$ cat src/rtl/alu_seq.sv
// Handshaked ALU with NZCV flags, logical shifts and an iterative shift-add multiply.
// Result and flags are registered and held until the consumer takes them.
//
// state | meaning
// IDLE  | ready for a new operation
// BUSY  | shift-add multiply in progress, upstream stalled
// DONE  | result/flags valid, waiting for out_ready
module alu_seq #(
  parameter int WIDTH = 4,
  parameter int SHW   = $clog2(WIDTH)
) (
  input  logic             clk,
  input  logic             rst_n,
  input  logic             in_valid,
  output logic             in_ready,
  input  logic [WIDTH-1:0] a,
  input  logic [WIDTH-1:0] b,
  input  logic [2:0]       op,
  output logic             out_valid,
  input  logic             out_ready,
  output logic [WIDTH-1:0] result,
  output logic [3:0]       alu_flags
);

  localparam logic [2:0] OP_ADD = 3'b000;
  localparam logic [2:0] OP_SUB = 3'b001;
  localparam logic [2:0] OP_AND = 3'b010;
  localparam logic [2:0] OP_OR  = 3'b011;
  localparam logic [2:0] OP_XOR = 3'b100;
  localparam logic [2:0] OP_SHL = 3'b101;
  localparam logic [2:0] OP_SHR = 3'b110;
  localparam logic [2:0] OP_MUL = 3'b111;

  typedef enum logic [1:0] {IDLE, BUSY, DONE} state_t;

  state_t             state, state_nxt;
  logic [2*WIDTH-1:0] acc, mcand;
  logic [WIDTH-1:0]   mplier;
  logic [SHW-1:0]     cnt;

  logic               sub;
  logic [WIDTH-1:0]   b_op;
  logic [WIDTH:0]     sum;
  logic [SHW:0]       shamt_x;
  logic               shift_big;
  logic [WIDTH:0]     shl_ext, shr_ext;
  logic [WIDTH-1:0]   alu_res;
  logic               alu_c, alu_v;
  logic [2*WIDTH-1:0] mul_acc_nxt;
  logic [WIDTH-1:0]   mul_res;
  logic               mul_c;
  logic               mul_last;

  assign in_ready  = (state == IDLE);
  assign out_valid = (state == DONE);

  // Single-cycle ops are evaluated straight off the inputs at acceptance.
  always_comb begin
    sub       = (op == OP_SUB);
    b_op      = sub ? ~b : b;
    sum       = {1'b0, a} + {1'b0, b_op} + {{WIDTH{1'b0}}, sub};
    shamt_x   = {1'b0, b[SHW-1:0]};
    shift_big = (shamt_x >= (SHW+1)'(WIDTH));
    // One spare bit on each side captures the last bit shifted out.
    shl_ext   = {1'b0, a} << b[SHW-1:0];
    shr_ext   = {a, 1'b0} >> b[SHW-1:0];
    alu_res   = '0;
    alu_c     = 1'b0;
    alu_v     = 1'b0;
    case (op)
      OP_ADD: begin
        alu_res = sum[WIDTH-1:0];
        alu_c   = sum[WIDTH];
        alu_v   = (a[WIDTH-1] == b[WIDTH-1]) && (sum[WIDTH-1] != a[WIDTH-1]);
      end
      OP_SUB: begin
        alu_res = sum[WIDTH-1:0];
        alu_c   = sum[WIDTH];
        alu_v   = (a[WIDTH-1] != b[WIDTH-1]) && (sum[WIDTH-1] != a[WIDTH-1]);
      end
      OP_AND: alu_res = a & b;
      OP_OR:  alu_res = a | b;
      OP_XOR: alu_res = a ^ b;
      OP_SHL: begin
        if (!shift_big) begin
          alu_res = shl_ext[WIDTH-1:0];
          alu_c   = shl_ext[WIDTH];
        end
      end
      OP_SHR: begin
        if (!shift_big) begin
          alu_res = shr_ext[WIDTH:1];
          alu_c   = shr_ext[0];
        end
      end
      default: ;
    endcase
  end

  always_comb begin
    mul_acc_nxt = mplier[0] ? (acc + mcand) : acc;
    mul_res     = mul_acc_nxt[WIDTH-1:0];
    mul_c       = |mul_acc_nxt[2*WIDTH-1:WIDTH];
    mul_last    = (cnt == SHW'(WIDTH-1));
  end

  always_comb begin
    state_nxt = state;
    case (state)
      IDLE:    if (in_valid) state_nxt = (op == OP_MUL) ? BUSY : DONE;
      BUSY:    if (mul_last) state_nxt = DONE;
      DONE:    if (out_ready) state_nxt = IDLE;
      default: state_nxt = IDLE;
    endcase
  end

  always_ff @(posedge clk or negedge rst_n) begin
    if (!rst_n) begin
      state     <= IDLE;
      acc       <= '0;
      mcand     <= '0;
      mplier    <= '0;
      cnt       <= '0;
      result    <= '0;
      alu_flags <= '0;
    end else begin
      state <= state_nxt;
      case (state)
        IDLE: begin
          if (in_valid) begin
            if (op == OP_MUL) begin
              acc    <= '0;
              mcand  <= {{WIDTH{1'b0}}, a};
              mplier <= b;
              cnt    <= '0;
            end else begin
              result    <= alu_res;
              alu_flags <= {alu_res[WIDTH-1], (alu_res == '0), alu_c, alu_v};
            end
          end
        end
        BUSY: begin
          acc    <= mul_acc_nxt;
          mcand  <= {mcand[2*WIDTH-2:0], 1'b0};
          mplier <= {1'b0, mplier[WIDTH-1:1]};
          cnt    <= cnt + SHW'(1);
          if (mul_last) begin
            result    <= mul_res;
            alu_flags <= {mul_res[WIDTH-1], (mul_res == '0), mul_c, 1'b0};
          end
        end
        default: ;
      endcase
    end
  end

endmodule
$ cat config.mk
export PLATFORM = asap7
export DESIGN_NAME = alu_seq
export DESIGN_NICKNAME = d
export VERILOG_FILES = /design/src/rtl/alu_seq.sv
export SDC_FILE = /design/constraint.sdc
export NUM_CORES = 1
export LEC_CHECK = 0
export CAP_MARGIN = 10
export CELL_PAD_IN_SITES_DETAIL_PLACEMENT = 1
export CELL_PAD_IN_SITES_GLOBAL_PLACEMENT = 2
export CORE_UTILIZATION = 45
export CORNER = TC
export DETAILED_ROUTE_END_ITERATION = 10
export DONT_BUFFER_PORTS = 1
export GPL_TIMING_DRIVEN = 0
export PLACE_DENSITY = 0.94
export RECOVER_POWER = 50
export SLEW_MARGIN = 20
export SYNTH_ARGS = -nofsm -noshare
export SYNTH_HDL_FRONTEND = slang
export SYNTH_SLANG_ARGS = --single-unit
$ cat constraint.sdc
# times in ps, capacitances in fF
create_clock -name clk -period 770 [get_ports clk]
set_input_delay 115.5 -clock clk [delete_from_list [all_inputs] [get_ports clk]]
set_output_delay 115.5 -clock clk [all_outputs]
set_load 0.5 [all_outputs]
---- Yosys cells after proc, flatten, opt, wreduce, memory -nomap -nowiden ----
Cells that the tools add are included.
storage, ports and cells
  register bits ........................... 32
  bits of input ports ..................... 15
  output and inout port bits .............. 10
  word-level logic and storage cells ...... 77
operators by class
  $add $sub $neg .......................... 4
  eq/ne operators ......................... 18
  shift-type cells ........................ 2
  mux-type cells .......................... 30
  bitwise logic cells ..................... 4
  reductions and logical operators ........ 12
operators with widths
  kind                                                                     count
  8-bit two-way mux                                                        5
  4-bit two-way mux                                                        9
  8-bit one-hot mux with 2 select lines                                    2
  4-bit one-hot mux with 2 select lines                                    3
  4-bit one-hot mux with 6 select lines                                    1
  3-bit equality test, second input constant                               4
  2-bit two-way mux                                                        6
  8-bit adder                                                              1
  4-bit zero test                                                          2
  3-bit by 2-bit equality test with 1-bit output, second input constant    2
  2-bit inequality test, second input constant                             3
  2-bit one-hot mux with 3 select lines                                    1
  3-bit AND reduction                                                      2
  4-bit by 4-bit adder with 5-bit output                                   1
  5-bit by 1-bit adder with 5-bit output                                   1
  4-bit by 2-bit left shift with 5-bit output                              1
  5-bit by 2-bit right shift with 5-bit output                             1
  4-bit bitwise AND                                                        1
  2-bit equality test, second input constant                               2
  2-bit by 1-bit inequality test with 1-bit output, second input constant  2
  4-bit inverter                                                           1
  4-bit bitwise OR                                                         1
  2-bit one-hot mux with 2 select lines                                    1
  4-bit AND reduction                                                      1
  other kinds (14)                                                         16

---- Logic depth before layout (Yosys ltp) ----
Gate-level depths: netlist of the first run.
  depth in word-level cells ............... 10
  depth in mapped cells ................... 11
  mapped depth without buffers ............ 10

---- Worst setup path before layout of the first run ----
Ideal clock, no wire load.
  path kind ............................... input -> register
  from .................................... input op[1]
  to ...................................... register alu_flags[2]
  setup time .............................. 21.9 ps
  data arrival time ....................... 425.6 ps
  path slack .............................. 322.6 ps
  cell stages on the path ................. 11
  path buffers ............................ 1
  cells stage by stage .................... BUFx6f NOR2x2 NAND2x1 XNOR2x2 FAx1 XOR2x2 XNOR2x2 NAND2x1 AND4x1 AND4x1 AO221x1
on the way
  longest elaborated chain between the ends .. 9
  elaborated cells between the ends (all ways) .. 19
  classes of those cells .................. add/sub (2); eq/ne (8); mux (5); reduce/logical (4)
RTL lines
  element                                         line    RTL
  from (decl)                                     18      input logic [2:0] op,
  3-bit by 1-bit equality test with 1-bit output  59, 70
  4-bit two-way mux                               60      b_op = sub ? ~b : b;
  4-bit by 4-bit adder with 5-bit output          61      sum = {1'b0, a} + {1'b0, b_op} + {{WIDTH{1'b0}}, sub};
  5-bit by 1-bit adder with 5-bit output          61
  4-bit one-hot mux with 6 select lines           70      case (op)
  4-bit zero test                                 138     alu_flags <= {alu_res[WIDTH-1], (alu_res == '0), alu_c, alu_v};
  4-bit two-way mux                               131     if (op == OP_MUL) begin
  4-bit two-way mux                               130     if (in_valid) begin
  4-bit one-hot mux with 2 select lines           128     case (state)
  to (signal assigned)                            138
  to (signal assigned)                            149     alu_flags <= {mul_res[WIDTH-1], (mul_res == '0), mul_c, 1'b0};
  to (decl)                                       22      output logic [3:0] alu_flags
Several ways; a longest one is shown, not always the timed one. The select of a mux whose other input is x is not followed.
A chain may end at the register's enable or synchronous reset.

---- Final worst setup path of the first run ----
Same ends and word-level chain as after synthesis.

==> results of run 1 <==
[sequential cells by signal (all words and copies together), names as in the netlist]
signal,flops
acc,8
cnt,2
mcand,8
mplier,4
result,4
state,2
alu_flags,3
[layout make-up]
class / instances / area [µm²]
fill: 645 / 41.9
tie: 31 / 1.36
multi-input combinational: 224 / 24.7
tap: 68 / 1.98
clock buffer: 8 / 0.787
inverter: 36 / 1.57
buffer: 26 / 2.13
sequential: 31 / 11.8
[layout by cell type (no fill, tap or decap), drive strengths merged]
cell type  count
DFFASRHQN     31
AOI22          2
NOR3           1
AO21          19
OR3           19
OR4            3
AOI21         10
OAI22          5
OA222          1
BUF           34
OA211         15
AOI221         1
AOI211         4
MAJ            2
OAI21         13
OA21           8
INV           36
OR5            1
NOR2          11
XNOR2         12
AND4           5
AND2          21
TIEHI         31
OR2            6
AO222          1
XOR2           6
AO221          5
AO31           1
AND3          15
NAND2         21
AO22           1
AO32          11
FA             2
OA22           2
[routing by layer]
metal  track usage [%]  routed length, µm
M2                20.4                367
M3                17.1                456
M4                2.10                 70
M5                1.46                 13
M6                   0                  0
M7                   0                  0
[logic make-up (layout without fill, tap and decap cells)]
logic type / Yosys count / after routing / share of synthesized area, %
AO/OA/AOI/OAI: 99 / 99 / 29.5
XOR/XNOR: 18 / 18 / 7.28
AND/OR/NAND/NOR: 103 / 103 / 23.1
other: 1 / 31 / 0.109
adder cells (fa/ha/maj): 4 / 4 / 1.67
flip-flops: 31 / 31 / 29.2
buffers and inverters: 62 / 70 / 9.20
[worst register-to-register path: cells and delay by family (launching register included)]
family | cells | stage delay (ps)
compound gates | 3 | 72
xor+xnor | 1 | 40
simple gates | 4 | 122
fa+ha+maj | 1 | 40
flops | 1 | 82
[worst min-delay path by stage]
| stage | start | cells after the start | end |
|---|---|---|---|
| floorplan | result[0]$_DFFE_PN0P_ | 1 | result[0]$_DFFE_PN0P_ |
| global placement | result[0]$_DFFE_PN0P_ | 1 | result[0]$_DFFE_PN0P_ |
| detailed placement | mplier[1]$_DFFE_PN0P_ | 1 | mplier[1]$_DFFE_PN0P_ |
| CTS | rst_n | 0 | alu_flags[0]$_DFFE_PN0P_ |
| global route | rst_n | 0 | mcand[5]$_DFFE_PN0P_ |
| finish | rst_n | 0 | mcand[6]$_DFFE_PN0P_ |
[metrics by stage]
stage / setup WS (ps) / utilization [%] / instance area, µm² / hold WS, ps
floorplan: 323 / - / 41.6 / 54.8
global placement: 302 / 50.5 / 43.5 / 56.7
detailed placement: 298 / 50.5 / 43.5 / 58.5
CTS: 354 / 51.4 / 44.3 / 34.8
global route: 345 / 51.4 / 44.3 / 31.5
finish: 355 / 51.4 / 44.3 / 36.1
[power breakdown]
group / switching, W / internal, W
Sequential: 0.0000162 / 0.0000732
Combinational: 0.0000844 / 0.0000771
Clock: 0.0000160 / 0.0000165
Total: 0.000117 / 0.000167
==> flow_metrics.env, run 1 <==
export IMPL_status="complete, no violations"
export IMPL_synth_area_per_cell_um2=0.127
export IMPL_cts_buffers_inserted=5
export IMPL_cts_htree_levels=2
export IMPL_endpoint_kind="flip-flop"
export IMPL_via_count=3073
export IMPL_final_setup_tns_ps=0
export IMPL_synth_top_cell_area_share_pct=29.2
export IMPL_finalCriticalPeriod_ps=415
export IMPL_final_cells=424
export IMPL_yosysMostFrequentCell="INVx1"
export IMPL_path_max_fanout=10
export IMPL_synth_seq_area_share_pct=29.2
export IMPL_wl_um=909
export IMPL_die_area_um2=131
export IMPL_cap_violations=0
export IMPL_grt_start_max_net_pins=32
export IMPL_r2r_end="alu_flags[1]$_DFFE_PN0P_"
export IMPL_timing_fmax_mhz=2410
export IMPL_cts_path_max_buffers=2
export IMPL_grt_overflow=0
export IMPL_p_leak_nw=30.5
export IMPL_postCtsSetupBuffers=0
export IMPL_wire_per_inst_um=2.14
export IMPL_grt_pass1_vias=2921
export IMPL_slew_headroom_pct=74.8
export IMPL_tightest_slew_ps=80.7
export IMPL_core_um2=86.3
export IMPL_drt_iter0_markers=62
export IMPL_yosys_top_cells_area="DFFASRHQNx1, AND2x2, NAND2x1"
export IMPL_timing_final_crit_share_pct=53.9
export IMPL_powerDensity_nw_per_um2=6400
export IMPL_clk_latency_ps=51
export IMPL_num_antenna_cells=0
export IMPL_worstPathRequired_ps=802
export IMPL_hold_buffers=0
export IMPL_reg2reg_depth=9
export IMPL_gp_congestion=0.551
export IMPL_cp_depth=11
export IMPL_rsz0062_at_grt="no"
export IMPL_die_w_um=11.5
export IMPL_cts_sinks=31
export IMPL_synth_common_cells="INVx1, DFFASRHQNx1, BUFx2"
export IMPL_io_buffers=0
export IMPL_rows=34
export IMPL_finalMaxSlewViolations=0
export IMPL_synth_cells=318
export IMPL_synth_area_um2=40.2
export IMPL_reg2reg_from="mcand[0]$_DFFE_PN0P_"
export IMPL_worst_path_max_delay_cell="XNOR2x2"
export IMPL_dr_pass1_iters=3
export IMPL_hold_viol=0
export IMPL_clk_pin_slew_ps=29
export IMPL_start_kind="input pin"
export IMPL_drive_above_1_share_pct=30.1
export IMPL_path_buf_inv=1
export IMPL_ff2ff_setup_slack_ps=411
export IMPL_worstPathArrival_ps=448
export IMPL_crit_type="in -> reg"
export IMPL_drc=0
export IMPL_ir_drop_mv=1.45
export IMPL_fp_dieH_um=11.5
export IMPL_cts_repair_resized=0
export IMPL_ios=25
export IMPL_cts_tree="done"
export IMPL_holdCritPathClass="in -> async"
export IMPL_async_flop_share_pct=100
export IMPL_path_delay_family="simple AND/OR/NAND/NOR gates"
export IMPL_final_nets=372
export IMPL_fin_skew_ps=4.55
export IMPL_crit_end="alu_flags[2]$_DFFE_PN0P_"
export IMPL_setup_viol=0
export IMPL_syn2layout_area_growth_pct=10.1
export IMPL_cts_root_buf="BUFx2"
export IMPL_ys_flop_type="DFFASRHQNx1"
export IMPL_grt_usage_pct=8.45
export IMPL_p_total_w=0.000284
export IMPL_yosysWarnings=1
export IMPL_avgViaCountPerCell=7.25
export IMPL_cp_startpoint="op[1]"
export IMPL_placed_cells=416
export IMPL_synth_seq_cells=31
export IMPL_synth_distinct_cells=38
export IMPL_drtAntennaViolNets=0
export IMPL_grt_pass1_wl_um=1450
export IMPL_hpwl_um=700
export IMPL_cpPeakStageDelay_ps=45
export IMPL_initial_core_util_pct=46.7
export IMPL_synth_top_cell_by_area="DFFASRHQNx1"
export IMPL_crit_chain="BUFx6f > NOR2x2 > NAND2x1 > XNOR2x2 > FAx1 > XOR2x2 > XNOR2x2 > NAND2x1 > AND4x1 > AND4x1 > AO221x1"
Note: power is estimated with default switching activity, not from simulation.
==> run 2: changes to the inputs <==
--- a/config.mk
+++ b/config.mk
@@ -8,12 +8,12 @@
 export CAP_MARGIN = 10
 export CELL_PAD_IN_SITES_DETAIL_PLACEMENT = 1
 export CELL_PAD_IN_SITES_GLOBAL_PLACEMENT = 2
-export CORE_UTILIZATION = 45
+export CORE_UTILIZATION = 38
 export CORNER = TC
 export DETAILED_ROUTE_END_ITERATION = 10
 export DONT_BUFFER_PORTS = 1
 export GPL_TIMING_DRIVEN = 0
-export PLACE_DENSITY = 0.94
+export PLACE_DENSITY = 0.85
 export RECOVER_POWER = 50
 export SLEW_MARGIN = 20
 export SYNTH_ARGS = -nofsm -noshare
==> constraint.sdc (replaced) <==
# times in ps, capacitances in fF
create_clock -name clk -period 370 [get_ports clk]
set_input_delay 55.5 -clock clk [delete_from_list [all_inputs] [get_ports clk]]
set_output_delay 55.5 -clock clk [all_outputs]
set_load 0.5 [all_outputs]
==> run 2 against run 1 <==
Against the previous run:
- register-to-register slack worse by 400 ps
- cell area up 0.69%
- global-route usage down 1.0 points
- critical endpoint is now alu_flags[1]$_DFFE_PN0P_
==> flow_metrics.env, run 2 (synthesis gave the netlist of run 1 again) <==
export IMPL_final_cell_mix="INVx1, DFFASRHQNx1, TIEHIx1, BUFx2, AND2x2"
export IMPL_cts_path_max_buffers=2
export IMPL_sw_frac_of_total_pct=41.3
export IMPL_wire_per_inst_um=2.12
export IMPL_timing_fmax_mhz=2800
export IMPL_worst_path_max_delay_cell="DFFASRHQNx1"
export IMPL_combPwrFrac_pct=57.1
export IMPL_endpoint_kind="flip-flop"
export IMPL_clk_latency_ps=51
export IMPL_cts_root_buf="BUFx2"
export IMPL_pwr_share_seq_pct=31.4
export IMPL_avgViaCountPerCell=7.03
export IMPL_final_cells=431
export IMPL_die_area_um2=151
export IMPL_reg_largest_list="acc x8, mcand x8"
export IMPL_die_w_um=12.3
export IMPL_cts_repair_resized=0
export IMPL_num_antenna_cells=0
export IMPL_hpwl_um=716
export IMPL_setup_viol=0
export IMPL_worstPathArrival_ps=405
export IMPL_crit_type="reg -> reg"
export IMPL_via_count=3030
export IMPL_io_buffers=0
export IMPL_crit_chain="NOR2x1 > FAx1 > OAI21x1 > AOI22x1 > XNOR2x2 > OR3x1 > AND3x1 > OR5x1 > OA22x2"
export IMPL_status="complete, no violations"
export IMPL_drc=0
export IMPL_syn2layout_area_growth_pct=10.9
export IMPL_cpPeakStageDelay_ps=82
export IMPL_rsz0062_at_grt="no"
export IMPL_p_leak_nw=30.6
export IMPL_cts_tree="done"
export IMPL_nFillCells=658
export IMPL_cts_sinks=31
export IMPL_grt_use_m3_pct=14.8
export IMPL_path_max_fanout=5
export IMPL_ios=25
export IMPL_grt_start_max_net_pins=32
export IMPL_cts_buffers_inserted=5
export IMPL_power_switching_w=0.000244
export IMPL_timing_final_crit_share_pct=96.4
export IMPL_grt_overflow=0
export IMPL_clk_pin_slew_ps=31
export IMPL_rows=37
export IMPL_powerDensity_nw_per_um2=13300
export IMPL_initial_core_util_pct=39.3
export IMPL_post_dp_cell_area_um2=43.8
export IMPL_holdCritPathClass="in -> reg"
export IMPL_gp_congestion=0.531
export IMPL_drtAntennaViolNets=0
export IMPL_drt_iter0_markers=63
export IMPL_ir_drop_mv=3.93
export IMPL_placed_cells=422
export IMPL_worstPathRequired_ps=418
export IMPL_multi_input_area_um2=24.8
export IMPL_start_kind="flip-flop"
export IMPL_finalMaxSlewViolations=0
export IMPL_grt_usage_pct=7.41
export IMPL_tightest_slew_ps=140
export IMPL_layout_commonest_cell="INVx1"
export IMPL_cap_violations=0
export IMPL_finalCriticalPeriod_ps=357
export IMPL_p_clk_share_pct=11.5
export IMPL_wl_um=913
export IMPL_busiest_layer="M2"
export IMPL_internal_power_w=0.000347
export IMPL_grt_pass1_wl_um=1430
export IMPL_seq_area_um2=11.8
export IMPL_slew_headroom_pct=56.2
export IMPL_m2_usage_pct=17.8
export IMPL_dr_pass1_iters=3
export IMPL_final_nets=373
export IMPL_p_total_w=0.000592
export IMPL_drive_above_1_share_pct=30.5
export IMPL_finalInstanceArea_um2=44.6
export IMPL_hold_viol=0
export IMPL_grt_util_m4_pct=2.18
export IMPL_grt_pass1_vias=2810
export IMPL_fin_skew_ps=4.76
export IMPL_fp_dieH_um=12.3
export IMPL_core_um2=102
export IMPL_cts_htree_levels=2
==> run 2: changes by cell type in the layout (fill, tap and decap cells not counted) <==
| cell | delta |
|---|---|
| NAND2x1 | -1 |
| NAND2x2 | +1 |
| BUFx2 | +1 |
==> run 2: critical path: cells and delay by family (launching register included) <==
kind | cells | cell delay (ps)
adders and majority gates | 1 | 40
DFF | 1 | 82
and+or+nand+nor | 4 | 119
AOI/OAI and AO/OA | 3 | 72
xor gates and xnor gates | 1 | 39
==> run 2: worst paths after layout <==
kind,slack (ps),cells after the start,start,end
setup / recovery,13,9,mcand[0]$_DFFE_PN0P_,alu_flags[1]$_DFFE_PN0P_
hold / removal,5,1,b[3],mplier[3]$_DFFE_PN0P_
setup reg to reg,13,9,mcand[0]$_DFFE_PN0P_,alu_flags[1]$_DFFE_PN0P_
hold reg to reg,55,1,result[0]$_DFFE_PN0P_,result[0]$_DFFE_PN0P_
max in group asynchronous,311,1,rst_n,acc[3]$_DFFE_PN0P_
min in group asynchronous,21,1,rst_n,alu_flags[1]$_DFFE_PN0P_
==> run 2: timing repair <==
| action | 4_1_cts | 5_1_grt |
|---|---|---|
| setup buffers | 0 | 0 |
| endpoints found under the hold margin | 31 | 0 |
| hold buffers | 1 | 0 |
==> run 2: through the flow <==
stage / util (%) / hold slack (ps) / worst slack (ps) / TNS (ps)
2_1_floorplan: - / 34.3 / -6.61 / -6.61
3_3_place_gp: 42.7 / 35.0 / -35.8 / -74.9
3_5_place_dp: 42.7 / 34.9 / -39.7 / -90.0
4_1_cts: 43.5 / 5.55 / 14.8 / 0
5_1_grt: 43.5 / 4.23 / 3.58 / 0
6_report: 43.5 / 5.22 / 13.2 / 0
==> run 2: final cells by class <==
type,count,share of cell area [%]
clock buffers,8,1.76
repair buffers,1,0.163
plain buffers,26,4.77
inverters,36,3.53
well taps,74,4.84
flip-flops and latches,31,26.3
multi-input cells,224,55.6
tie cells,31,3.04
==> run 2: metal layers <==
layer | vias to the layer above | wire, µm
M1 | 1151 | -
M2 | 1736 | 376
M3 | 132 | 449
M4 | 11 | 77
M5 | 0 | 11
M6 | 0 | 0
M7 | - | 0
==> run 2: power by group through the flow <==
| stage | Clock [W] | Sequential, W | Combinational, W |
|---|---|---|---|
| 2_1_floorplan | 0 | 0.000185 | 0.000302 |
| 3_3_place_gp | 0 | 0.000189 | 0.000332 |
| 3_5_place_dp | 0 | 0.000189 | 0.000336 |
| 4_1_cts | 0.0000688 | 0.000186 | 0.000339 |
| 5_1_grt | 0.0000723 | 0.000189 | 0.000355 |
| 6_report | 0.0000681 | 0.000186 | 0.000338 |
==> run 3: changes to the inputs <==
--- a/config.mk
+++ b/config.mk
@@ -5,15 +5,16 @@
 export SDC_FILE = /design/constraint.sdc
 export NUM_CORES = 1
 export LEC_CHECK = 0
+export ABC_AREA = 1
 export CAP_MARGIN = 10
 export CELL_PAD_IN_SITES_DETAIL_PLACEMENT = 1
 export CELL_PAD_IN_SITES_GLOBAL_PLACEMENT = 2
-export CORE_UTILIZATION = 38
+export CORE_UTILIZATION = 37
 export CORNER = TC
 export DETAILED_ROUTE_END_ITERATION = 10
 export DONT_BUFFER_PORTS = 1
 export GPL_TIMING_DRIVEN = 0
-export PLACE_DENSITY = 0.85
+export PLACE_DENSITY_LB_ADDON = 0.08
 export RECOVER_POWER = 50
 export SLEW_MARGIN = 20
 export SYNTH_ARGS = -nofsm -noshare
==> run 3 against run 2 <==
Against the previous run:
- critical path depth rose by 2
- power down 8.3%
- clock power grew 3%
- non-clock buffer count down 14
- worst hold slack got worse by 1.6 ps
- die area is 4.7% higher
- sequential power decreased by 6%
- count of clock-buffer cells in the layout shrank 1
- highest routed layer unchanged
==> flow_metrics.env, run 3 <==
export IMPL_status="complete, no violations"
export IMPL_cts_htree_levels=2
export IMPL_cp_startpoint="mcand[1]$_DFFE_PN0P_"
export IMPL_drt_iter0_markers=102
export IMPL_cap_violations=0
export IMPL_start_kind="flip-flop"
export IMPL_hpwl_um=765
export IMPL_final_util_pct=42.5
export IMPL_via_count=3041
export IMPL_num_antenna_cells=0
export IMPL_finalCriticalPeriod_ps=318
export IMPL_wl_um=959
export IMPL_final_setup_tns_ps=0
export IMPL_wire_per_inst_um=2.07
export IMPL_synth_seq_cells=31
export IMPL_min_from="a[0]"
export IMPL_slew_headroom_pct=54.4
export IMPL_synth_top_cell_by_area="DFFASRHQNx1"
export IMPL_clk_latency_ps=52
export IMPL_ir_drop_mv=3.55
export IMPL_yosys_top_cells_area="DFFASRHQNx1, NOR2x1, NAND2x1"
export IMPL_initial_core_util_pct=38.3
export IMPL_rsz0062_at_grt="no"
export IMPL_grt_start_max_net_pins=32
export IMPL_gp_congestion=0.535
export IMPL_fp_dieH_um=12.6
export IMPL_setup_viol=0
export IMPL_path_max_fanout=3
export IMPL_cts_buffers_inserted=5
export IMPL_ys_flop_type="DFFASRHQNx1"
export IMPL_tightest_slew_ps=146
export IMPL_synth_seq_area_share_pct=28.4
export IMPL_final_nets=404
export IMPL_cts_repair_resized=0
export IMPL_worstPathRequired_ps=404
export IMPL_synth_common_cells="INVx1, NOR2x1, NAND2x1"
export IMPL_grt_pass1_vias=2863
export IMPL_p_leak_nw=30.9
export IMPL_final_cell_mix="INVx1, NOR2x1, NAND2x1, AO21x1"
export IMPL_die_w_um=12.6
export IMPL_holdCritPathClass="in -> reg"
export IMPL_synth_cells=348
export IMPL_timing_final_crit_share_pct=85.9
export IMPL_hold_viol=0
export IMPL_cts_path_max_buffers=2
export IMPL_synth_area_per_cell_um2=0.119
export IMPL_io_buffers=0
export IMPL_reg2reg_from="mcand[1]$_DFFE_PN0P_"
export IMPL_yosysMostFrequentCell="INVx1"
export IMPL_reg_largest_list="acc x8, mcand x8"
export IMPL_async_flop_share_pct=100
export IMPL_fin_skew_ps=4.78
export IMPL_rows=38
export IMPL_drtAntennaViolNets=0
export IMPL_worstPathArrival_ps=352
export IMPL_grt_usage_pct=7.44
export IMPL_cts_root_buf="BUFx2"
export IMPL_drc=0
export IMPL_cts_sinks=31
export IMPL_layout_commonest_cell="INVx1"
export IMPL_clk_pin_slew_ps=33
export IMPL_core_um2=108
export IMPL_timing_fmax_mhz=3150
export IMPL_grt_pass1_wl_um=1510
export IMPL_finalMaxSlewViolations=0
export IMPL_die_area_um2=158
export IMPL_synth_area_um2=41.4
export IMPL_endpoint_kind="flip-flop"
export IMPL_avgViaCountPerCell=6.55
export IMPL_yosysWarnings=1
export IMPL_powerDensity_nw_per_um2=11800
export IMPL_drive_above_1_share_pct=19.6
export IMPL_synth_top_cell_area_share_pct=28.4
export IMPL_synth_distinct_cells=35
export IMPL_dr_pass1_iters=4
export IMPL_grt_overflow=0
export IMPL_crit_type="reg -> reg"
export IMPL_cts_tree="done"
export IMPL_ios=25
export IMPL_syn2layout_area_growth_pct=10.8
==> run 3: changes by cell type after synthesis, moves of 9 or more <==
cell,before,now
BUFx2,22,8
AND3x1,15,3
NAND2x1,21,37
NOR2x1,10,39
INVx1,36,53
XNOR2x2,9,0
AOI21x1,10,21
OA211x2,15,3
AO21x1,19,33
==> run 3: repair_timing <==
item,in CTS,in global routing
endpoints found under the setup margin,0,0
hold buffers,1,1
endpoints found under the hold margin,31,1
setup buffers,0,0
==> run 3: final cells by class <==
type / count / area (µm²)
Sequential cell: 31 / 11.8
Inverter: 56 / 2.49
Tap cell: 76 / 2.22
Clock inverter: 1 / 0.0875
Fill cell: 746 / 62.2
Clock buffer: 7 / 0.714
Tie cell: 31 / 1.36
Multi-Input combinational cell: 249 / 26.2
Timing Repair Buffer: 2 / 0.146
Buffer: 11 / 0.933
==> run 3: kinds of logic (layout without fill, tap and decap cells) <==
group | count (synthesis) | count (layout) | share of synthesized area, %
AO/OA/AOI/OAI | 103 | 103 | 26.8
XOR/XNOR | 10 | 10 | 3.87
adder cells (fa/ha/maj) | 4 | 4 | 1.62
buffers and inverters | 67 | 77 | 8.28
flip-flops | 31 | 31 | 28.4
other | 1 | 31 | 0.106
AND/OR/NAND/NOR | 132 | 132 | 30.9
==> run 3: final timing paths <==
kind | endpoint | slack, ps | cells after the start
setup / recovery | alu_flags[1]$_DFFE_PN0P_ | 52 | 11
setup reg to reg | alu_flags[1]$_DFFE_PN0P_ | 52 | 11
hold / removal | mcand[0]$_DFFE_PN0P_ | 4 | 1
min in group asynchronous | result[2]$_DFFE_PN0P_ | 22 | 1
hold reg to reg | result[0]$_DFFE_PN0P_ | 55 | 1
max in group asynchronous | acc[4]$_DFFE_PN0P_ | 312 | 1
==> run 3: critical path: stages (launching register included) <==
cell and delay [ps]:
DFFASRHQNx1 75, INVx1 31, FAx1 34, INVx1 28, NAND3x1 18, NAND2x1 16, NOR2x1 13, OAI21x1 17
AOI21x1 14, NAND2x1 20, NOR3x1 17, AOI21x1 15
==> run 3: through the flow <==
step	std cells	instance area, µm²	setup WS, ps	hold WS, ps	total power, W
global route	464	45.9	36.8	1.45	0.000568
global placement	454	44.9	48.9	34.9	0.000473
CTS	463	45.8	48.2	3.70	0.000547
detailed placement	454	44.9	46.2	35.1	0.000477
floorplan	378	42.7	71.0	34.3	0.000437
finish	464	45.9	52.0	3.65	0.000543
==> run 3: layer usage <==
| layer | track usage [%] | routed length (µm) | vias up |
|---|---|---|---|
| M3 | 14.2 | 447 | 92 |
| M4 | 1.80 | 43 | 12 |
| M6 | 0 | 0 | 0 |
| M2 | 19.2 | 454 | 1753 |
| M1 | - | - | 1184 |
| M7 | 0 | 0 | - |
| M5 | 1.02 | 14 | 0 |
==> run 3: report_power, final <==
part	leakage, nW	internal (W)	switching [W]
Clock	0.921	0.0000331	0.0000370
Combinational	25.1	0.000124	0.000175
Sequential	4.90	0.000139	0.0000353
